File: src/rtl/nibble_serial_adder_ctrl.sv
// Multi-cycle WIDTH-bit adder: one 4-bit carry-select slice is reused LS nibble first.
// Optional subtract mode (extra `sub` port) is enabled by defining NIBBLE_SERIAL_SUB_EN.

module rca_4 (
    input  logic [3:0] a,
    input  logic [3:0] b,
    input  logic       ci,
    output logic [3:0] s,
    output logic       co,
    output logic       ovf
);
    logic [2:0] lo;
    logic [2:0] hi0;
    logic [2:0] hi1;
    logic [2:0] hi;

    // Both upper-half sums are formed up front; the lower-half carry only drives a mux.
    assign lo  = {1'b0, a[1:0]} + {1'b0, b[1:0]} + {2'b00, ci};
    assign hi0 = {1'b0, a[3:2]} + {1'b0, b[3:2]};
    assign hi1 = {1'b0, a[3:2]} + {1'b0, b[3:2]} + 3'd1;
    assign hi  = lo[2] ? hi1 : hi0;

    assign s   = {hi[1:0], lo[1:0]};
    assign co  = hi[2];
    assign ovf = (a[3] == b[3]) && (s[3] != a[3]);
endmodule

module nibble_serial_adder_ctrl #(
    parameter int WIDTH = 32  // multiple of 4, at least 8
) (
    input  logic             clock,
    input  logic             reset,
    input  logic             in_valid,
    output logic             in_ready,
    input  logic [WIDTH-1:0] data_operandA,
    input  logic [WIDTH-1:0] data_operandB,
    input  logic             cin,
`ifdef NIBBLE_SERIAL_SUB_EN
    input  logic             sub,
`endif
    output logic             out_valid,
    input  logic             out_ready,
    output logic [WIDTH-1:0] sum,
    output logic             cout,
    output logic             overflow,
    output logic             busy
);
    localparam int N    = WIDTH / 4;
    localparam int IDXW = (N > 1) ? $clog2(N) : 1;

    localparam logic [1:0] IDLE = 2'd0;
    localparam logic [1:0] RUN  = 2'd1;
    localparam logic [1:0] DONE = 2'd2;

    logic [1:0]       state;
    logic [IDXW-1:0]  idx;
    logic [WIDTH-1:0] a_q;
    logic [WIDTH-1:0] b_q;
    logic             carry_q;

    logic [WIDTH-1:0] b_in;
    logic             c_in;
    logic [3:0]       slice_s;
    logic             slice_co;
    logic             slice_ovf;

`ifdef NIBBLE_SERIAL_SUB_EN
    // Subtract as A + ~B + 1; cin is ignored in that mode.
    assign b_in = sub ? ~data_operandB : data_operandB;
    assign c_in = sub | cin;
`else
    assign b_in = data_operandB;
    assign c_in = cin;
`endif

    rca_4 u_slice (
        .a   (a_q[idx*4 +: 4]),
        .b   (b_q[idx*4 +: 4]),
        .ci  (carry_q),
        .s   (slice_s),
        .co  (slice_co),
        .ovf (slice_ovf)
    );

    assign in_ready  = (state == IDLE);
    assign out_valid = (state == DONE);
    assign busy      = (state == RUN) || (state == DONE);

    always_ff @(posedge clock) begin
        if (reset) begin
            state    <= IDLE;
            idx      <= '0;
            sum      <= '0;
            cout     <= 1'b0;
            overflow <= 1'b0;
            carry_q  <= 1'b0;
        end else begin
            case (state)
                IDLE: if (in_valid) begin
                    a_q      <= data_operandA;
                    b_q      <= b_in;
                    carry_q  <= c_in;
                    idx      <= '0;
                    sum      <= '0;
                    cout     <= 1'b0;
                    overflow <= 1'b0;
                    state    <= RUN;
                end
                RUN: begin
                    sum[idx*4 +: 4] <= slice_s;
                    carry_q         <= slice_co;
                    // Last write holds the MS-nibble overflow, i.e. the full-width one.
                    overflow        <= slice_ovf;
                    idx             <= idx + 1'b1;
                    if (idx == IDXW'(N - 1)) begin
                        cout  <= slice_co;
                        state <= DONE;
                    end
                end
                DONE: if (out_ready) state <= IDLE;
                default: state <= IDLE;
            endcase
        end
    end
endmodule

File: config.mk
export PLATFORM = ihp-sg13g2
export DESIGN_NAME = nibble_serial_adder_ctrl
export DESIGN_NICKNAME = d
export VERILOG_FILES = /design/src/rtl/nibble_serial_adder_ctrl.sv
export SDC_FILE = /design/constraint.sdc
export NUM_CORES = 1
export LEC_CHECK = 0
export BUFFER_PORTS_ARGS = -buffer_cell sg13g2_buf_2
export CORE_ASPECT_RATIO = 0.6
export CORE_MARGIN = 24
export CORE_UTILIZATION = 55
export CTS_CLUSTER_DIAMETER = 120
export DETAILED_ROUTE_END_ITERATION = 6
export PLACE_DENSITY = 0.81
export SYNTH_ARGS = -nofsm -noshare
export SYNTH_HDL_FRONTEND = slang
export SYNTH_SLANG_ARGS = --single-unit
File: constraint.sdc
create_clock -name clock -period 1.7 [get_ports clock]
set_input_delay 0.34 -clock clock [delete_from_list [all_inputs] [get_ports clock]]
set_output_delay 0.34 -clock clock [all_outputs]
set_load 0.05 [all_outputs]
# Word level (Yosys, flattened, before mapping)
# Index checks and enable logic that the tools add are counted.
# word_totals
ff_bits	104
input_bits	69
out_inout_bits	37
wordCells	51
# op_classes
n_addsub	6
eq_ne	8
n_shift	4
n_mux	16
n_bitwise	1
reduce_logical	8
# ops
op	n
$pmux W32 S2	1
$shiftx A32 B6 Y4	2
$neg A5 Y34	1
$shift A4 B34 Y32 const A	1
$shiftx A4 B34 Y32	1
$bwmux W32	1
$mux W32	1
$reduce_and A3 Y1	3
$add A2 B2 Y3	2
$add A3 B1 Y3 const B	2
$mux W2	3
$mux W3	2
$pmux W1 S2	3
$pmux W2 S3	1
$pmux W3 S2	1
$ne A2 B1 Y1 const B	2
$add A3 B1 Y3	1
$eq A3 B3 Y1 const B	1
$mux W1	3
$eq A2 B1 Y1 const B	1
$eq A2 B2 Y1 const B	1
$logic_not A2 Y1	1
$ne A2 B2 Y1 const B	1
$reduce_and A2 Y1	1
other kinds (6)	6

# Depth between registers and ports, before layout
# Gate-level depths: netlist of run 1.
# logic_depth
depth_word	7
mapped_depth	11
mapped_depth_nobuf	8

# Hierarchy
# From an unflattened synthesis of run 1, not the netlist that was laid out.
# hier_totals
cells_unflattened	440
area_unflattened_um2	9249.7
# modules_own_cells
module	instances	cells_each	area_per_inst_um2	seq_area_each_um2
nibble_serial_adder_ctrl	1	412	8923.1	5094.8
rca_4	1	28	326.6	0.0

# Worst setup path before layout of run 1
# Ideal clock, no wire load.
# synth_path
kind	register -> register
startpoint	register idx[1]
endpoint	register carry_q
setup_ns	0.139
arrival_ns	1.391
required_time_ns	1.561
setup_slack_ns	0.171
path_stages_with_launch	11
n_path_buf	3
period_less_slack_ns	1.529
path_cell_list	dfrbpq_1 -> buf_16 -> buf_16 -> o21ai_1 -> a221oi_1 -> nand4_1 -> a221oi_1 -> buf_4 -> nor3_2 -> a21o_1 -> a221oi_1
# synth_between
elab_chain_cells	5
word_cells_on_any_way	8
classes_between	add/sub (4); shift (2); mux (2)
# synth_rtl
item	line_no	source
start: declaration	56	logic [IDXW-1:0] idx;
start signal: assignment	114	idx <= idx + 1'b1;
$shiftx A32 B6 Y4 (on tied branches)	77, 78	
$add A2 B2 Y3 (on tied branches)	19, 20, 18	
$add A3 B1 Y3 (on tied branches)	20, 18	
$mux W3 (*)	21	assign hi = lo[2] ? hi1 : hi0;
$pmux W1 S2 (*)	98	case (state)
end signal: assignment	102	carry_q <= c_in;
end signal: assignment	111	carry_q <= slice_co;
end: declaration	59	logic carry_q;
# Every way passes the cells marked *; elsewhere a longest branch is shown, timed or not.
# A chain may end at the register's enable or synchronous reset.

# Worst setup path in the final report of run 1
# layout_path
startpoint	register idx[1]
endpoint	register sum[18]
# layout_between
elab_chain_cells	7
word_cells_on_any_way	12
classes_between	add/sub (5); shift (4); mux (3)
# layout_rtl
item	line_no	source
$shiftx A32 B6 Y4 (on tied branches)	77, 78	
$add A2 B2 Y3 (on tied branches)	19, 20, 18	
$add A3 B1 Y3 (on tied branches)	20, 18	
$mux W3	21	
$shiftx A4 B34 Y32	110	sum[idx*4 +: 4] <= slice_s;
$bwmux W32 (*)	110	
$pmux W32 S2 (*)	98	
end signal: indexed assignment	110	
end: declaration	43	output logic [WIDTH-1:0] sum,
# Marks and branches as above.

==> impl_metrics.tcl, run 1 <==
set metrics [dict create \
    synth.distinct_cells 31 \
    rr_worst_depth 14 \
    die_h_microns 149 \
    areaGrowthSynthToFinish_pct 30.8 \
    drive_gt1_share_pct 20.4 \
    rsz0062_at_grt "yes" \
    clock.fmax_ghz 0.562 \
    worstPathArrival_ns 1.96 \
    power_leakage_nw 362 \
    worstHoldStart "data_operandA[30]" \
    utilization_pct 74.1 \
    min_period_ns 1.78 \
    slew_headroom_pct 86.5 \
    synth_seq_cells 104 \
    finalInstanceArea_sq_mm 0.0122 \
    path_max_fanout 7 \
    synthesis.area_sq_mm 0.00935 \
    drt_first_pass_iters 4 \
    slowest_stage "a221oi_1" \
    whs_endpoint "a_q[30]$_DFFE_PP_" \
    synth_top_cell_area_share_pct 54.5 \
    ir_drop_uv 14600 \
    vias 4223 \
    place_ws_ns -0.155 \
    fin_worst_skew_ns 0.00587 \
    core_sq_mm 0.0165 \
    grt-ovfl-total 0 \
    clock-sinks 104 \
    violations "fanout limit, setup timing" \
    clk_pin_slew_ns 0.03 \
    grt_first_pass_wirelength_microns 31600 \
    power_mw 7.02 \
    cts_tree "built" \
    num_rows 26 \
    yosys.area.top_type "dfrbpq_1" \
    grtUsageTotal_pct 8.68 \
    cts_root_buffer "buf_8" \
    post-route-period-util_pct 105 \
    start_util_pct 56.6 \
    path_class "flop to flop" \
    synth_top_cells_by_area "dfrbpq_1 (54%), mux2_1 (14%), nand2b_1 (3.9%)" \
    crit_family "buffers and inverters" \
    hp-class "input port to flop" \
    via_per_inst 5.66 \
    worst_pin_slew_ns 0.338 \
    drt-wirelength-per-cell_microns 27.8 \
    metal2_usage_pct 21.5 \
    max_stage_delay_ns 0.22 \
    fin_setup_tns_ns -0.357 \
    cts_buffer_depth 2 \
    required_ns 1.88 \
    r2r_slack_ns -0.08 \
    power.density_mw_per_mm2 574 \
    placed_area_sq_mm 0.0112 \
    antenna_found_initial 0 \
    setup-violations-final 12 \
    busiest_layer "Metal2" \
    worst-path-buf-inv 6 \
    setup_ws_ns -0.0787 \
    path_cells "buf_8 -> buf_16 -> buf_8 -> nand2b_1 -> o21ai_1 -> a221oi_1 -> nand4_1 -> buf_2 -> nand3_1 -> a21oi_2 -> o21ai_1 -> buf_4 -> buf_1 -> o21ai_1" \
    status "complete, but fails checks" \
    hold_violations 0 \
    crit_path_end_kind "flop" \
    start_kind "flop" \
    ant_nets 0 \
    grt_start_max_net_pins 17 \
    cts_buffers 17 \
    pin_count 106 \
    worstSetupStartpoint "idx[1]$_SDFFE_PP0P_" \
    use_metal3_pct 14.0 \
    reg2reg_to "sum[18]$_SDFFE_PP0P_" \
    synthCells 470 \
    gp_congestion 0.517 \
    place_hpwl_microns 16700 \
    drc 0 \
    diodes 0 \
    slew_viol_final 0 \
    io_buffers 105 \
    syn_avg_cell_area_sq_um 19.9 \
    cpMostUsedCell "o21ai_1" \
    wirelength_microns 20700 \
    layout.nets 809 \
    dieArea_sq_mm 0.0322 \
    drtIter0Drc 241 \
    drv_fanout 1 \
    clkLatencyLatePin_ns 0.30 \
    use_metal4_pct 0.182 \
    min_path_cells 2 \
    cts-htree-levels 4 \
    rr_startpoint "idx[1]$_SDFFE_PP0P_" \
    seq_area_frac_synth_pct 54.5 \
    grt_pass1_vias 4501 \
    yosys_warnings 1 \
    tap_cells 0 \
    die_x_microns 216 \
    max_cap_viol_count 0 \
]
sequential cells by signal, indices dropped and copies added (netlist names):
register  cells
carry_q       1
state         2
overflow      1
cout          1
b_q          32
a_q          32
idx           3
sum          32
worst max path at each step:
| stage | end | depth (start not counted) | slack (ns) |
|---|---|---|---|
| 6_report | sum[18]$_SDFFE_PP0P_ | 14 | -0.08 |
| 4_1_cts | sum[31]$_SDFFE_PP0P_ | 13 | -0.05 |
| 2_1_floorplan | carry_q$_SDFFE_PP0P_ | 10 | 0.17 |
| 3_3_place_gp | carry_q$_SDFFE_PP0P_ | 9 | 0.07 |
| 5_1_grt | carry_q$_SDFFE_PP0P_ | 12 | -0.16 |
| 3_5_place_dp | sum[2]$_SDFFE_PP0P_ | 13 | -0.15 |
per-layer routing:
layer   routed length (microns)  vias up
Metal4                      698        2
Metal1                        -     2182
Metal2                    10700     1916
Metal5                       37        -
Metal3                     9320      123
logic make-up after synthesis:
group / synth area share [%]
AO/OA/AOI/OAI: 7.41
XOR/XNOR: 1.09
buffers and inverters: 4.31
flip-flops: 54.5
multiplexers: 16.0
other: 0.0776
AND/OR/NAND/NOR: 16.6
report_power, final:
| part | switching, mW | internal [mW] |
|---|---|---|
| clock | 0.706 | 1.42 |
| sequential | 0.122 | 3.68 |
| combinational | 0.548 | 0.544 |
| total | 1.38 | 5.64 |
Yosys cell counts, drive strengths merged:
| cell type | count |
|---|---|
| and2 | 10 |
| xnor2 | 5 |
| or2 | 5 |
| tiehi | 1 |
| o21ai | 22 |
| nor2b | 11 |
| a221oi | 7 |
| nand4 | 10 |
| nand2b | 40 |
| nand3b | 2 |
| a21oi | 23 |
| nand2 | 25 |
| a21o | 5 |
| or4 | 1 |
| nor3 | 9 |
| and3 | 3 |
| mux2 | 70 |
| xor2 | 2 |
| dfrbpq | 104 |
| inv | 7 |
| mux4 | 6 |
| nor2 | 29 |
| buf | 31 |
| nand3 | 31 |
| a22oi | 11 |
placed cells by master, fill, tap and decap left out, types with 3 or more instances in the layout:
master / netlist / final
nand2_1: 25 / 25
buf_8: 2 / 7
or2_1: 5 / 5
nor3_1: 8 / 8
buf_1: 19 / 50
nand3_1: 31 / 31
inv_1: 7 / 15
mux2_1: 70 / 70
o21ai_1: 22 / 22
buf_4: 3 / 7
nand2b_1: 40 / 40
and2_1: 10 / 10
dfrbpq_1: 104 / 102
nor2b_1: 11 / 11
nand4_1: 10 / 10
mux4_1: 6 / 6
buf_16: 2 / 17
nor2_1: 28 / 27
a21oi_1: 23 / 22
and3_1: 3 / 3
a21o_1: 5 / 5
a221oi_1: 7 / 7
tiehi: 1 / 104
xnor2_1: 5 / 5
a22oi_1: 11 / 11
buf_2: 5 / 115
cell type report:
class / count / area (sq um)
Sequential cell: 104 / 5100
Clock buffer: 17 / 749
Timing Repair Buffer: 179 / 1690
Fill cell: 682 / 4280
Clock inverter: 8 / 43.5
Multi-Input combinational cell: 327 / 3850
Tie cell: 104 / 755
Inverter: 7 / 38.1
per-stage QoR:
step | hold slack [ns] | cells
after floorplan | 0.297 | 573
after global placement | 0.275 | 703
after detailed placement | 0.279 | 705
after CTS | 0.213 | 738
after global routing | 0.203 | 746
final | 0.231 | 746
repair_timing:
action	in CTS	in global routing
setup endpoints to repair	27	27
hold buffers	0	0
pin swaps	9	22
hold endpoints to repair	0	0
resized for setup	11	15
setup buffers	8	9
No activity file was read; power rests on OpenSTA's default activity.
==> run 2: changes to the inputs <==
- CORE_MARGIN: 24 -> 18
- GPL_TIMING_DRIVEN: default -> 1
- clock period: 1.7 -> 2.01 ns (I/O delays scaled with it)
==> run 2 against run 1 <==
Against the previous run: the run ends with fanout limit unresolved; via count down 2.8%; clock skew is 0.0075 ns higher; critical path depth decreased by 6; register-to-register slack better by 0.21 ns; global-route usage is 0.45 points higher; first-iteration DRC count is 19% higher; highest routed layer unchanged.
==> impl_metrics.tcl, run 2 (synthesis results as in run 1) <==
set metrics [dict create \
    status "complete, but fails checks" \
    violations "fanout limit" \
    die_x_microns 204 \
    diodes 0 \
    power.density_mw_per_mm2 493 \
    ctsHoldBuffers 0 \
    wl_metal2_microns 9380 \
    cts-htree-levels 4 \
    clk_pin_slew_ns 0.03 \
    place_ws_ns 0.144 \
    via_per_inst 5.70 \
    max_cap_viol_count 0 \
    metal3_length_microns 9130 \
    fin_worst_skew_ns 0.0134 \
    wl_metal4_microns 578 \
    worst_pin_slew_ns 0.334 \
    ant_nets 0 \
    setup_ws_ns 0.127 \
    power_leakage_nw 375 \
    wirelength_microns 19100 \
    vias 4106 \
    start_util_pct 56.6 \
    ir_drop_uv 14100 \
    fillers 733 \
    hold_violations 0 \
    drv_fanout 1 \
    final_common_cell "buf_2" \
    drt_first_pass_iters 5 \
    slew_headroom_pct 86.7 \
    rsz0062_at_grt "no" \
    final_cell_mix "buf_2 (115), dfrbpq_1 (104), tiehi (104)" \
    pin_count 106 \
    areaGrowthSynthToFinish_pct 27.0 \
    min_path_cells 2 \
    min_period_ns 1.88 \
    clock-sinks 104 \
    drt-wirelength-per-cell_microns 26.6 \
    place_hpwl_microns 15500 \
    hp-class "flop to flop" \
    clock.fmax_ghz 0.531 \
    grt-ovfl-total 0 \
    drive_gt1_share_pct 19.2 \
    cts_root_buffer "buf_8" \
    cts_buffer_depth 2 \
    tap_cells 0 \
    drc 0 \
    layout.nets 783 \
    gp_congestion 0.516 \
    clkLatencyLatePin_ns 0.30 \
    drtIter0Drc 286 \
    start_kind "flop" \
    grtUsageTotal_pct 9.13 \
    fin_setup_tns_ns 0 \
    top_layer "Metal5" \
    required_ns 2.19 \
    crit_path_end_kind "flop" \
    setup-violations-final 0 \
    path_max_fanout 8 \
    num_rows 26 \
    grt_start_max_net_pins 17 \
    utilization_pct 71.9 \
    post-route-period-util_pct 93.7 \
    grt_first_pass_wirelength_microns 29100 \
    path_class "flop to flop" \
    die_h_microns 137 \
    rr_worst_depth 8 \
    top_regs "a_q (32), b_q (32), sum (32)" \
    antenna_found_initial 0 \
    whs_ns 0.284 \
    io_buffers 105 \
    grt_pass1_vias 4317 \
    cts_tree "built" \
    dieArea_sq_mm 0.0280 \
    cts_buffers 17 \
    slew_viol_final 0 \
    worstPathArrival_ns 2.06 \
    core_sq_mm 0.0165 \
]
run 2: routing by layer:
metal,global-route usage (%),vias up
Metal4,0.111,4
Metal5,0,-
Metal1,-,2129
Metal2,20.9,1860
Metal3,16.0,113
run 2: repair_timing:
action	in CTS	in global routing
gates resized for setup	0	2
setup buffers	0	7
endpoints found under the setup margin	0	21
run 2: worst paths after layout:
check	start	endpoint	slack (ns)
min	sum[6]$_SDFFE_PP0P_	sum[6]$_SDFFE_PP0P_	0.28
min reg2reg	sum[6]$_SDFFE_PP0P_	sum[6]$_SDFFE_PP0P_	0.28
max reg2reg	idx[1]$_SDFFE_PP0P_	sum[27]$_SDFFE_PP0P_	0.13
max	idx[1]$_SDFFE_PP0P_	sum[27]$_SDFFE_PP0P_	0.13
run 2: critical path: stages (launching register included):
cell and delay, ns:
dfrbpq_1 0.25, buf_1 0.21, o21ai_1 0.13, a221oi_1 0.26
nand4_1 0.23, a221oi_1 0.27, buf_1 0.22, nand3b_1 0.14
nand4_1 0.08
run 2: per-stage QoR:
step	std cells	area, sq um	power (mW)
finish	720	11900	5.85
global route	720	11900	6.05
CTS	713	11800	5.83
detailed placement	688	11000	4.02
global placement	688	11000	3.98
floorplan	573	10100	3.77
run 2: where the power goes:
part | internal, mW | switching (mW)
Sequential | 3.11 | 0.102
Combinational | 0.394 | 0.436
Clock | 1.20 | 0.602
run 2: area by class of cell:
class	count	area, sq um	share of cell area (%)
flip-flops and latches	104	5090	42.9
multi-input cells	327	3850	32.4
repair buffers	153	1340	11.3
tie cells	104	755	6.36
clock buffers	17	749	6.31
clock inverters	8	43.5	0.367
inverters	7	38.1	0.321
==> run 3: changes to the inputs <==
- BUFFER_PORTS_ARGS: -buffer_cell sg13g2_buf_2 -> default
- DONT_BUFFER_PORTS: default -> 1
- PLACE_DENSITY: 0.81 -> 0.74
- RECOVER_POWER: default -> 50
==> run 3 against run 2 <==
Against the previous run: the run still ends with fanout limit unresolved; via count is 11% lower; register-to-register slack better by 0.05 ns; critical path depth up 1; sequential cell count is the same; die area did not move; sequential share of layout area increased by 4.0 points; final area decreased by 8.6%; clock power is essentially flat; core utilization down 6.2 points; largest cell class unchanged.
==> impl_metrics.tcl, run 3 (synthesis results as in run 1) <==
set metrics [dict create \
    drc 0 \
    worst_pin_slew_ns 0.353 \
    cts_buffers 17 \
    gp_congestion 0.503 \
    diodes 0 \
    clk_pin_slew_ns 0.03 \
    cts_root_buffer "buf_8" \
    drt_first_pass_iters 4 \
    metal3_length_microns 8930 \
    grt_start_max_net_pins 30 \
    path_max_fanout 8 \
    drtIter0Drc 335 \
    top_layer "Metal5" \
    clock-sinks 104 \
    whs_ns 0.158 \
    crit_path_end_kind "flop" \
    power_leakage_nw 424 \
    clkLatencyLatePin_ns 0.30 \
    path_cells "buf_4 -> nand2b_1 -> nor3_1 -> a221oi_1 -> nand4_1 -> a221oi_1 -> nor3_2 -> a21o_1 -> a221oi_1" \
    clock.fmax_ghz 0.544 \
    cts_tree "built" \
    cpMostUsedCell "a221oi_1" \
    placed_area_sq_mm 0.0100 \
    vias 3664 \
    hold_violations 0 \
    die_h_microns 137 \
    antenna_found_initial 0 \
    min_period_ns 1.84 \
    status "complete, but fails checks" \
    layout.nets 671 \
    path_class "flop to flop" \
    place_hpwl_microns 14800 \
    drive_gt1_share_pct 3.78 \
    ir_drop_uv 6970 \
    rsz0062_at_grt "no" \
    wirelength_microns 18200 \
    top_regs "a_q (32), b_q (32), sum (32)" \
    tap_cells 0 \
    drt-wirelength-per-cell_microns 29.9 \
    cts-htree-levels 4 \
    slew_viol_final 0 \
    io_buffers 0 \
    max_cap_viol_count 0 \
    slowest_stage "dfrbpq_1" \
    core_sq_mm 0.0165 \
    dieArea_sq_mm 0.0280 \
    worstPathArrival_ns 1.99 \
    slew_headroom_pct 85.9 \
    start_kind "flop" \
    cts_buffer_depth 2 \
    grt-ovfl-total 0 \
    power.density_mw_per_mm2 530 \
    utilization_pct 65.7 \
    wl_metal2_microns 8610 \
    power_mw 5.75 \
    fin_worst_skew_ns 0.00500 \
    fillers 765 \
    areaGrowthSynthToFinish_pct 16.0 \
    num_rows 26 \
    final_cell_mix "dfrbpq_1 (104), tiehi (104), mux2_1 (70)" \
    grt_first_pass_wirelength_microns 27700 \
    required_ns 2.16 \
    die_x_microns 204 \
    setup-violations-final 0 \
    drv_fanout 1 \
    ctsHoldBuffers 0 \
    grt_pass1_vias 3836 \
    via_per_inst 6.03 \
    grtUsageTotal_pct 8.90 \
    start_util_pct 56.6 \
    finalInstanceArea_sq_mm 0.0108 \
    fin_setup_tns_ns 0 \
    max_stage_delay_ns 0.28 \
    ant_nets 0 \
    violations "fanout limit" \
    pin_count 106 \
    hp-class "input port to flop" \
    r2r_slack_ns 0.17 \
    wl_metal4_microns 563 \
    post-route-period-util_pct 91.4 \
]
[run 3: routing by layer]
metal   track usage, %  up-vias
Metal5               0        -
Metal1               -     1907
Metal2            20.3     1650
Metal3            15.7      102
Metal4               0        5
[run 3: stage by stage]
| step | worst slack, ns | instances |
|---|---|---|
| finish | 0.173 | 608 |
| floorplan | 0.481 | 573 |
| CTS | 0.0923 | 606 |
| global placement | 0.164 | 581 |
| detailed placement | 0.107 | 581 |
| global route | 0.00295 | 608 |
[run 3: power by group]
| group | internal, mW | switching, mW | total [mW] |
|---|---|---|---|
| registers | 3.11 | 0.128 | 3.24 |
| clock network | 1.20 | 0.603 | 1.81 |
| logic | 0.337 | 0.369 | 0.707 |
| total | 4.65 | 1.10 | 5.75 |
[run 3: critical path: cells and delay by family, from the launching register on]
kind / cells / cell delay (ns)
AND/OR/NAND/NOR: 4 / 0.51
buffers and inverters: 1 / 0.19
AO/OA/AOI/OAI: 4 / 0.71
flip-flops: 1 / 0.28
[run 3: what timing repair did]
item,CTS,global route
setup buffers,0,2
setup endpoints to repair,0,20
gates resized for setup,0,2
[run 3: area by class of cell]
type / instances / area (sq um) / share of cell area, %
inverter: 7 / 38.1 / 0.351
sequential: 104 / 5090 / 47.0
clock inverter: 8 / 43.5 / 0.401
tie: 104 / 755 / 6.96
clock buffer: 17 / 749 / 6.91
multi-input combinational: 327 / 3840 / 35.4
timing repair buffer: 41 / 321 / 2.96
[run 3: final timing paths]
| check | start | end | depth (start not counted) |
|---|---|---|---|
| worst max-delay path | idx[0]$_SDFFE_PP0P_ | carry_q$_SDFFE_PP0P_ | 9 |
| worst min-delay path | reset | sum[12]$_SDFFE_PP0P_ | 1 |
| worst max register to register | idx[0]$_SDFFE_PP0P_ | carry_q$_SDFFE_PP0P_ | 9 |
| worst min register to register | a_q[12]$_DFFE_PP_ | a_q[12]$_DFFE_PP_ | 1 |
